File: config.mk
export PLATFORM = asap7
export DESIGN_NAME = rr4_arbiter
export DESIGN_NICKNAME = d
export VERILOG_FILES = /design/src/rtl/rr4_arbiter.sv
export SDC_FILE = /design/constraint.sdc
export NUM_CORES = 1
export LEC_CHECK = 0
export BUFFER_PORTS_ARGS = -buffer_cell BUFx2_ASAP7_75t_R
export CORE_UTILIZATION = 50
export CORNER = TC
export DETAILED_ROUTE_END_ITERATION = 10
export MAX_ROUTING_LAYER = M5
export PLACE_DENSITY = 0.76
export SLEW_MARGIN = 15
export SYNTH_ARGS = -nofsm -noshare
export SYNTH_HDL_FRONTEND = slang
export SYNTH_SLANG_ARGS = --single-unit
File: constraint.sdc
# times in ps, capacitances in fF
create_clock -name clock -period 570 [get_ports clock]
set_input_delay 28.5 -clock clock [delete_from_list [all_inputs] [get_ports clock]]
set_output_delay 28.5 -clock clock [all_outputs]
set_load 2 [all_outputs]
File: src/rtl/rr4_arbiter.sv
// Four-requester round-robin arbiter with break-before-make grant handover.
// Optional hold timeout is enabled by defining RR4_ARB_TIMEOUT_EN.
module rr4_arbiter #(
    parameter int MAX_HOLD = 8
) (
    input  logic       clock,
    input  logic       reset,
    input  logic [3:0] req,
    input  logic       rel,
    output logic [1:0] gnt_idx,
    output logic       gnt_en,
    output logic [7:0] busy_cnt
);

    typedef enum logic {
        S_IDLE  = 1'b0,
        S_GRANT = 1'b1
    } state_t;

`ifdef RR4_ARB_TIMEOUT_EN
    localparam bit LP_TMO_EN = 1'b1;
`else
    localparam bit LP_TMO_EN = 1'b0;
`endif
    localparam logic [7:0] LP_LAST = 8'(MAX_HOLD - 1);

    state_t     r_state;
    logic [1:0] r_gnt_idx;
    logic       r_gnt_en;
    logic [7:0] r_busy;
    logic [1:0] r_last;

    state_t     w_nstate;
    logic [1:0] w_gnt_idx;
    logic       w_gnt_en;
    logic [7:0] w_busy;
    logic [1:0] w_last;
    logic [1:0] w_pick;
    logic [1:0] w_cand;
    logic       w_found;
    logic       w_hold;
    logic       w_tmo;

    // Scan from last+1 around to last; first requester found wins.
    always_comb begin
        w_pick  = r_last;
        w_found = 1'b0;
        w_cand  = r_last;
        for (int k = 1; k <= 4; k++) begin
            w_cand = r_last + 2'(k);
            if (!w_found && req[w_cand]) begin
                w_pick  = w_cand;
                w_found = 1'b1;
            end
        end
    end

    assign w_hold = req[r_gnt_idx] && !rel;
    assign w_tmo  = LP_TMO_EN && (r_busy == LP_LAST);

    always_comb begin
        w_nstate  = r_state;
        w_gnt_idx = r_gnt_idx;
        w_gnt_en  = r_gnt_en;
        w_busy    = r_busy;
        w_last    = r_last;
        case (r_state)
            S_IDLE: begin
                if (w_found) begin
                    w_nstate  = S_GRANT;
                    w_gnt_idx = w_pick;
                    w_gnt_en  = 1'b1;
                    w_last    = w_pick;
                    w_busy    = 8'd0;
                end
            end
            S_GRANT: begin
                if (w_hold && !w_tmo) begin
                    if (r_busy != 8'hFF) begin
                        w_busy = r_busy + 8'd1;
                    end
                end else begin
                    w_nstate = S_IDLE;
                    w_gnt_en = 1'b0;
                    w_busy   = 8'd0;
                end
            end
            default: begin
                w_nstate = S_IDLE;
                w_gnt_en = 1'b0;
                w_busy   = 8'd0;
            end
        endcase
    end

    always_ff @(posedge clock) begin
        if (reset) begin
            r_state   <= S_IDLE;
            r_gnt_idx <= 2'b00;
            r_gnt_en  <= 1'b0;
            r_busy    <= 8'd0;
            r_last    <= 2'b11;
        end else begin
            r_state   <= w_nstate;
            r_gnt_idx <= w_gnt_idx;
            r_gnt_en  <= w_gnt_en;
            r_busy    <= w_busy;
            r_last    <= w_last;
        end
    end

    assign gnt_idx  = r_gnt_idx;
    assign gnt_en   = r_gnt_en;
    assign busy_cnt = r_busy;

endmodule
* Word level (Yosys, flattened, before mapping) *
Index checks and enable logic that the tools add are counted.

operators by class
  add/sub/neg operators = 4
  muxes and demuxes = 28
  equal/unequal tests = 4
  reduce and logical (&&, ||, !) cells = 11
  bitwise operators = 1
  $lt $le $gt $ge = 5

operator list
  operator                                                                      count
  8-bit 2-to-1 mux                                                              3
  8-bit case mux with 2 select lines                                            1
  2-bit by 3-bit less-than comparator with 1-bit output, second input constant  5
  1-bit 2-to-1 mux                                                              13
  1-bit binary-select mux with 2-bit select                                     5
  8-bit by 1-bit adder with 8-bit output, second input constant                 1
  2-bit 2-to-1 mux                                                              4
  8-bit != test, second input constant                                          1
  2-bit AND reduction                                                           3
  2-bit adder, second input constant                                            2
  1-bit logical AND                                                             4
  1-bit zero test                                                               4
  2-bit != test, second input constant                                          2
  1-bit case mux with 2 select lines                                            2
  3-bit by 2-bit != test with 1-bit output, second input constant               1
  2-bit by 1-bit adder with 2-bit output, second input constant                 1
  1-bit NOT                                                                     1

storage, ports and cells
  bits in registers = 14

* Depth between registers and ports, before layout *
Gate-level depths: netlist (run 1).

  depth after elaboration = 15
  mapped depth = 7

* Worst setup path after synthesis (run 1) *
No wires, ideal clock.

  path kind = register -> register
  start = reg r_busy[1] (netlist: busy_cnt[1])
  end = reg r_busy[4] (netlist: busy_cnt[4])
  arrival time = 253.5 ps
  library setup time = 20.2 ps
  cell stages (with the launch flop) = 6
  required time = 549.8 ps
  slack = 296.3 ps
  period minus slack after synthesis = 273.7 ps
  path buffers = 0
  cells stage by stage = DFFHQNx1 > OR3x1 > OR5x1 > OA211x2 > NAND2x1 > AND3x2

between the ends
  longest elaborated chain between the ends = 4
  elaborated cells between the ends (all ways) = 7

ends and longest elaborated chain
  item                                    RTL line  source
  start: declaration                      30        logic [7:0] r_busy;
  start signal: assignment                107       r_busy <= w_busy;
  8-bit by 1-bit adder with 8-bit output  80        w_busy = r_busy + 8'd1;
  8-bit 2-to-1 mux                        79        if (r_busy != 8'hFF) begin
  8-bit 2-to-1 mux                        78        if (w_hold && !w_tmo) begin
  8-bit case mux with 2 select lines      67        case (r_state)

Several ways; a longest one is shown, not always the timed one. The select of a mux whose other input is x is not followed.
A chain may end at the register's enable or synchronous reset.

* Worst setup path in the final report (run 1) *
Ends and elaborated chain as after synthesis.

==> flow_metrics.tcl, run 1 <==
set metrics [dict create \
    finalSetupTns_ps 0 \
    antenna_left 0 \
    hold_end "gnt_idx[0]" \
    cp.arrival_ps 317 \
    setup_violations 0 \
    hold_class "input port to register" \
    leakagePower_nw 13.54 \
    fin_skew_ps 4.445 \
    swShare_pct 31.44 \
    hp-start "reset" \
    slowest_stage "DFFHQNx1" \
    irDropWorstVdd_uv 2149 \
    htree_num_levels 1 \
    yosysSeqAreaShare_pct 31.01 \
    ys_ff_latch 14 \
    syn_area_um2 13.17 \
    reg2reg_slack_ps 284 \
    die_h_um 7.131 \
    clockBufferDepth 2 \
    synth_cell_types 29 \
    drtIter0Drc 17 \
    vias_per_cell 5.868 \
    boundaryPins 18 \
    path_cells "OR3x1 > OR5x1 > OA211x2 > NAND2x1 > AND3x2" \
    hold_slack_ps 10.90 \
    cts_tree "done" \
    crit_required_ps 601 \
    crit-reg2reg-launch "busy_cnt[1]" \
    fp.dieW_um 7.131 \
    synth_warnings 1 \
    synthesis.nets 119 \
    tightest_slew_ps 73.12 \
    rows 18 \
    drt_pass1_iterations 2 \
    fmax_ghz 3.494 \
    area_growth_pct 17.72 \
    synthCells 112 \
    p_seq_share_pct 47.9 \
    switchingPower_w 0.00002378 \
    clk_pin_slew_ps 28 \
    hold_depth 3 \
    r2r-end "busy_cnt[4]" \
    p_int_w 0.00005184 \
    grt_pass1_wl_um 363 \
    cts_setup_buffers 0 \
    nNetsFinal 139 \
    wl_um 218 \
    max_stage_delay_ps 70 \
    vias 980 \
    rsz0062_at_grt "false" \
    cts_resized 0 \
    die-area_um2 50.85 \
    syn_area_per_cell_um2 0.1176 \
    grt_pass1_vias 890 \
    finalCritPeriodShare_pct 50.20 \
    outcome "finished clean" \
    dp_hpwl_um 175.7 \
    r2r_cells 5 \
    worst-path-max-fanout 6 \
    grt_use_total_pct 7.240 \
    hold_violations 0 \
    cts_hold_buf 1 \
    initial_core_util_pct 53.37 \
    cap_violations 0 \
    period_minus_slack_ps 286.2 \
    cts_inserted_buffers 3 \
    grt_max_degree 10 \
    path_class "register to register" \
    clkSinkCount 14 \
    drt-wirelength-per-cell_um 1.305 \
    n_antenna_cell 0 \
    clockRootBuffer "BUFx2" \
    powerDensity_nw_per_um2 4880 \
    gp_congestion 0.5234 \
    pwr-share-clk_pct 24.0 \
    grt-ovfl-total 0 \
    fillers 140 \
    crit_path_end_kind "register" \
    combPwrFrac_pct 28.0 \
    drive_gt1_share_pct 37.40 \
    maxSlewViolCount 0 \
    route.detailed.drc 0 \
    clk_latency_ps 44 \
    critPathLaunchType "register" \
    port_buffers 17 \
    slew_headroom_pct 77.15 \
    coreArea_um2 24.67 \
]
==> routing by layer <==
layer  global-route usage [%]  routed length (um)  part of all wire [%]  vias up
M1                          -                   -                     -      414
M2                      14.22                 106                    49      511
M3                      8.805                  89                    41       43
M4                      2.730                  14                   6.4       12
M5                      1.860                   8                   3.7        0
M6                          -                   0                     0        0
M7                          -                   0                     0        -
==> flip-flops by register name, summed over array words and instances (netlist names) <==
register and count:
busy_cnt 8, r_last 2, r_state 1, gnt_idx 2
gnt_en 1
==> critical path, delay by kind of cell, from the launching register on <==
kind	cells	cell delay, ps
simple gates	4	155
compound gates	1	47
flops	1	70
==> worst max-delay path by stage <==
stage | from | slack [ps] | depth (start not counted) | endpoint
floorplan | busy_cnt[1] | 296 | 5 | busy_cnt[4]
global placement | busy_cnt[1] | 292 | 5 | busy_cnt[4]
detailed placement | busy_cnt[1] | 287 | 5 | busy_cnt[4]
CTS | busy_cnt[1] | 285 | 5 | busy_cnt[4]
global route | busy_cnt[1] | 278 | 5 | busy_cnt[4]
finish | busy_cnt[1] | 284 | 5 | busy_cnt[4]
==> per-stage QoR <==
step	cell area [um^2]	power [W]	util, %	setup slack (ps)	cells
final	15.50	0.00007563	62.83	283.8	167
after global routing	15.50	0.00007811	62.83	278.1	167
after CTS	15.50	0.00007601	62.83	284.7	167
after detailed placement	15.09	0.00005858	61.17	286.6	162
after global placement	15.09	0.00005835	61.17	291.8	162
after floorplan	13.17	0.00005551	-	296.3	112
==> cell type report <==
| class | instances | area (um^2) | share of cell area [%] |
|---|---|---|---|
| repair buffers | 18 | 1.312 | 8.467 |
| inverters | 24 | 1.094 | 7.056 |
| flip-flops and latches | 14 | 4.082 | 26.34 |
| multi-input cells | 71 | 7.625 | 49.20 |
| clock buffers | 4 | 0.3353 | 2.164 |
| well taps | 36 | 1.050 | 6.773 |
==> cells in the mapped netlist (all sizes together) <==
library cell,count,area share (%)
AND2,9,6.0
AND3,8,5.4
AND4,1,0.78
AO21,8,5.4
AO221,1,1.2
AO222,1,1.3
AO32,2,1.8
AOI21,1,0.89
AOI211,3,4.0
BUF,3,2.8
DFFHQN,14,31
INV,24,8.3
NAND2,4,2.7
NOR2,6,4.0
OA21,4,3.1
OA211,5,4.4
OAI21,3,2.7
OR2,1,1.3
OR3,4,2.7
OR4,3,2.4
OR5,3,2.7
XNOR2,4,5.2
==> power groups by stage <==
stage	clock network, W	registers, W	logic [W]
floorplan	0	0.0000359	0.0000196
global placement	0	0.0000374	0.0000210
detailed placement	0	0.0000374	0.0000212
CTS	0.0000185	0.0000362	0.0000213
global route	0.0000194	0.0000365	0.0000222
finish	0.0000182	0.0000362	0.0000212
==> cells in the final DEF, fill, tap and decap left out, drive strengths merged, types with 5 or more instances in the layout <==
cell and instances:
NOR2 6, AO21 8, AND3 8, DFFHQN 14
OA211 5, AND2 9, INV 24, BUF 22
==> cells by family after synthesis <==
kind of cell	count (synthesis)	share of synthesized area, %
AO/OA/AOI/OAI	28	24.81
XOR/XNOR	4	5.205
buffers and inverters	27	11.07
flip-flops	14	31.01
AND/OR/NAND/NOR	39	27.91
Note: power is estimated with default switching activity, not from simulation.
==> run 2: changes to the inputs <==
- PLACE_DENSITY: 0.76 -> 0.79
- clock period: 570 -> 246 ps (I/O delays scaled with it)
==> run 2 against run 1 <==
  * The run now ends with setup timing unresolved
  * Sequential power is 130% higher
  * Power rose by 140%
  * Maximum frequency is 8.6% higher
  * Critical endpoint is now busy_cnt[0]
  * Global-route usage is 1.2 points higher
  * Clock skew fell by 1.6 ps
==> flow_metrics.tcl, run 2 (same netlist as run 1, synthesis figures left out) <==
set metrics [dict create \
    maxSlewViolCount 0 \
    die_h_um 7.131 \
    gp_congestion 0.5312 \
    hold_violations 0 \
    layoutNonFillerInstCount 184 \
    tightest_slew_ps 72.72 \
    finalCritPeriodShare_pct 107.1 \
    path_buf_inv 1 \
    outcome "finished with violations" \
    fin_skew_ps 2.825 \
    coreArea_um2 24.67 \
    dp_hpwl_um 197.1 \
    grt_max_degree 9 \
    fmax_ghz 3.794 \
    crit_path_end_kind "register" \
    initial_core_util_pct 53.37 \
    die-area_um2 50.85 \
    fillers 140 \
    violations "setup timing" \
    cp.arrival_ps 298 \
    vias 1075 \
    leakagePower_nw 16.36 \
    cts_inserted_buffers 3 \
    grt_pass1_wl_um 424 \
    final_core_util_pct 68.79 \
    fp.dieW_um 7.131 \
    worst-path-max-fanout 4 \
    boundaryPins 18 \
    htree_num_levels 1 \
    rows 18 \
    rsz0062_at_grt "true" \
    area_growth_pct 28.90 \
    path_class "register to register" \
    slowest_stage "DFFHQNx1" \
    setup_violations 6 \
    antenna_left 0 \
    max_stage_delay_ps 69 \
    clockBufferDepth 2 \
    clk_pin_slew_ps 26 \
    drive_gt1_share_pct 44.59 \
    drt-wirelength-per-cell_um 1.342 \
    fin_area_um2 16.97 \
    cts_resized 0 \
    drtIter0Drc 29 \
    critPathLaunchType "register" \
    grt_pass1_vias 1025 \
    hold_class "input port to register" \
    drt_pass1_iterations 2 \
    cts_tree "done" \
    clk_latency_ps 42 \
    finalWorstSetupSlack_ps -17.55 \
    wl_um 247 \
    cap_violations 0 \
    grt_use_total_pct 8.423 \
    path_delay_family "simple AND/OR/NAND/NOR gates" \
    route.detailed.drc 0 \
    period_minus_slack_ps 263.6 \
    vias_per_cell 5.842 \
    nNetsFinal 156 \
    dp.cells 177 \
    irDropWorstVdd_uv 5371 \
    crit_required_ps 280 \
    path_cells "AND2x2 > AOI211x1 > OR5x1 > BUFx3 > OA211x2 > NOR2x1 > OA21x2" \
    finalSetupTns_ps -71.74 \
    port_buffers 17 \
    final_cell_mix "INVx1 (22), BUFx2 (22), BUFx3 (16)" \
    grt-ovfl-total 0 \
    clkSinkCount 14 \
    largest_reg_flops 8 \
    placed_area_um2 16.40 \
    n_antenna_cell 0 \
    powerDensity_nw_per_um2 10760 \
    slew_headroom_pct 77.28 \
    clockRootBuffer "BUFx2" \
]
## run 2: routing by layer
| metal | wire, um | global-route usage, % | vias to the layer above | part of all wire (%) |
|---|---|---|---|---|
| M1 | - | - | 449 | - |
| M2 | 105 | 15.93 | 559 | 43 |
| M3 | 111 | 11.19 | 56 | 45 |
| M4 | 19 | 2.895 | 11 | 7.7 |
| M5 | 10 | 1.860 | 0 | 4.0 |
| M6 | 0 | - | 0 | 0 |
| M7 | 0 | - | - | 0 |
## run 2: worst register-to-register path: stages, from the launching register on
cell and delay (ps):
DFFHQNx1 69, AND2x2 28, AOI211x1 11, OR5x1 52
BUFx3 24, OA211x2 36, NOR2x1 13, OA21x2 22
## run 2: power breakdown
group          leakage, nW  total (W)  internal (W)  switching (W)
sequential            3.11  0.0000834     0.0000751     0.00000826
clock                0.341  0.0000417     0.0000199      0.0000217
combinational         12.9  0.0000575     0.0000312      0.0000263
## run 2: stage by stage
| stage | hold slack (ps) | worst slack (ps) | total power [W] |
|---|---|---|---|
| 6_report | 7.572 | -17.55 | 0.0001826 |
| 5_1_grt | 6.280 | -21.92 | 0.0001886 |
| 4_1_cts | 7.568 | -16.37 | 0.0001828 |
| 3_5_place_dp | 31.77 | -19.36 | 0.0001430 |
| 3_3_place_gp | 31.37 | -13.96 | 0.0001421 |
| 2_1_floorplan | 7.009 | -18.98 | 0.0001286 |
## run 2: worst paths after layout
| kind | start | end | slack (ps) | cells after the start |
|---|---|---|---|---|
| max | gnt_idx[0] | busy_cnt[0] | -18 | 7 |
| min | reset | r_last[1] | 8 | 3 |
| max reg2reg | gnt_idx[0] | busy_cnt[0] | -18 | 7 |
| min reg2reg | busy_cnt[6] | busy_cnt[6] | 61 | 1 |
## run 2: cell type report
cell class                      count  area (um^2)  share of cell area, %
Clock buffer                        4       0.3353                  1.976
Inverter                           24        1.094                  6.443
Multi-Input combinational cell     71        7.625                  44.93
Sequential cell                    14        4.082                  24.06
Tap cell                           36        1.050                  6.186
Timing Repair Buffer               35        2.785                  16.41
## run 2: what timing repair did
| action | CTS | global route |
|---|---|---|
| hold buffers | 2 | 0 |
| pin swaps | 5 | 4 |
| setup endpoints to repair | 6 | 7 |
| hold endpoints to repair | 2 | 0 |
| setup buffers | 1 | 0 |
==> run 3: changes to the inputs <==
- BUFFER_PORTS_ARGS: -buffer_cell BUFx2_ASAP7_75t_R -> -buffer_cell BUFx4_ASAP7_75t_R
- SETUP_SLACK_MARGIN: unset -> 15.0
==> run 3 against run 2 <==
  * The run still ends with setup timing unresolved
  * Clock power increased by 3%
  * Clock-buffer cell count stayed put
  * Non-clock buffer count increased by 3
  * Final area grew 4.6%
  * First-iteration DRC count fell by 52%
  * Die area did not move
  * Largest cell class unchanged
==> flow_metrics.tcl, run 3 (same netlist as run 1, synthesis figures left out) <==
set metrics [dict create \
    outcome "finished with violations" \
    violations "setup timing" \
    tightest_slew_ps 74.82 \
    rsz0062_at_grt "true" \
    clockBufferDepth 2 \
    crit-reg2reg-launch "gnt_idx[0]" \
    clk_latency_ps 43 \
    slowest_stage "DFFHQNx1" \
    rows 18 \
    clk_pin_slew_ps 27 \
    slew_headroom_pct 76.62 \
    cap_violations 0 \
    drt-wirelength-per-cell_um 1.390 \
    p_int_w 0.0001315 \
    vias 1106 \
    die-area_um2 50.85 \
    critPathLaunchType "register" \
    leakagePower_nw 18.16 \
    n_antenna_cell 0 \
    max_stage_delay_ps 70 \
    grt_pass1_vias 1055 \
    finalSetupTns_ps -87.49 \
    largest_reg_flops 8 \
    drt_pass1_iterations 2 \
    placed_area_um2 16.99 \
    crit_required_ps 279 \
    final_common_cell "INVx1" \
    die_h_um 7.131 \
    fin_skew_ps 2.700 \
    drtIter0Drc 14 \
    setup_violations 6 \
    switchingPower_w 0.00005952 \
    boundaryPins 18 \
    crit_path_end_kind "register" \
    cp.arrival_ps 305 \
    gp_congestion 0.5290 \
    final_cell_mix "INVx1 (20), BUFx3 (19), BUFx4 (17)" \
    grt_max_degree 9 \
    coreArea_um2 24.67 \
    m2_usage_pct 15.34 \
    fmax_ghz 3.669 \
    dp_hpwl_um 207.2 \
    route.detailed.drc 0 \
    wl_um 260 \
    swShare_pct 31.16 \
    vias_per_cell 5.914 \
    dp_slack_ps -28.84 \
    nNetsFinal 159 \
    initial_core_util_pct 53.37 \
    port_buffers 17 \
    antenna_left 0 \
    drive_gt1_share_pct 47.02 \
    p_seq_share_pct 43.6 \
    path_class "register to register" \
    fp.dieW_um 7.131 \
    hold_slack_ps 12.99 \
    global_route.usage.m4_pct 2.068 \
    grt_pass1_wl_um 441 \
    maxSlewViolCount 0 \
    pwr-share-clk_pct 22.5 \
    grt-ovfl-total 0 \
    irDropWorstVdd_uv 5136 \
    cts_tree "done" \
    hold_class "input port to register" \
    grt_use_total_pct 8.913 \
    htree_num_levels 1 \
    hold_violations 0 \
    fin_area_um2 17.76 \
    powerDensity_nw_per_um2 10760 \
    clkSinkCount 14 \
    clockRootBuffer "BUFx2" \
    finalWorstSetupSlack_ps -26.53 \
    grt-busiest-layer "M2" \
    final_core_util_pct 71.99 \
    hp-start "reset" \
    area_growth_pct 34.88 \
    period_minus_slack_ps 272.5 \
    finalCritPeriodShare_pct 110.8 \
    grtUsagem3_pct 13.14 \
    cts_inserted_buffers 3 \
    startpoint "gnt_idx[0]" \
    path_cells "AND2x2 > AOI211x1 > OR5x1 > OA211x2 > NAND2x1 > AND3x2" \
    worst-path-max-fanout 5 \
    combPwrFrac_pct 33.9 \
]
-- run 3: cell types whose count changed in the layout (fill, tap and decap cells not counted), sizes merged --
cell and delta:
BUF +3
-- run 3: power by group through the flow --
stage	logic (W)	clock network (W)	registers (W)
6_report	0.0000647	0.0000430	0.0000833
5_1_grt	0.0000674	0.0000463	0.0000839
4_1_cts	0.0000644	0.0000434	0.0000829
3_5_place_dp	0.0000603	0	0.0000859
3_3_place_gp	0.0000593	0	0.0000857
2_1_floorplan	0.0000455	0	0.0000831
-- run 3: timing repair --
item                                    in CTS  in global routing
pin swaps                                   11                  5
gates resized for setup                      0                  2
hold endpoints to repair                     2                  0
endpoints found under the setup margin       7                 11
setup buffers                                3                  1
hold buffers                                 2                  0
-- run 3: worst max-delay path: cells and delay by family (launching register included) --
kind               cells  cell delay [ps]
AOI/OAI and AO/OA      2               56
DFF                    1               70
and+or+nand+nor        4              135
-- run 3: path summary, 6_finish.rpt --
path / end / slack [ps] / cells past startpoint
worst min register to register: busy_cnt[6] / 61 / 1
worst max-delay path: busy_cnt[4] / -27 / 6
worst max register to register: busy_cnt[4] / -27 / 6
worst min-delay path: r_last[1] / 13 / 3
-- run 3: cell type report --
cell class,instances,area [um^2]
inverter,24,1.123
sequential,14,4.082
multi-input combinational,71,7.625
tap,36,1.050
timing repair buffer,38,3.543
fill,142,6.911
clock buffer,4,0.3353
-- run 3: per-layer routing --
metal  wire length, um  vias to the layer above
M5                  12                        0
M1                   -                      455
M3                 120                       61
M4                  20                       14
M6                   0                        0
M7                   0                        -
M2                 106                      576
-- run 3: through the flow --
stage	total power (W)	instances
floorplan	0.0001286	112
global placement	0.0001450	178
detailed placement	0.0001462	178
CTS	0.0001907	187
global route	0.0001976	187
finish	0.0001910	187
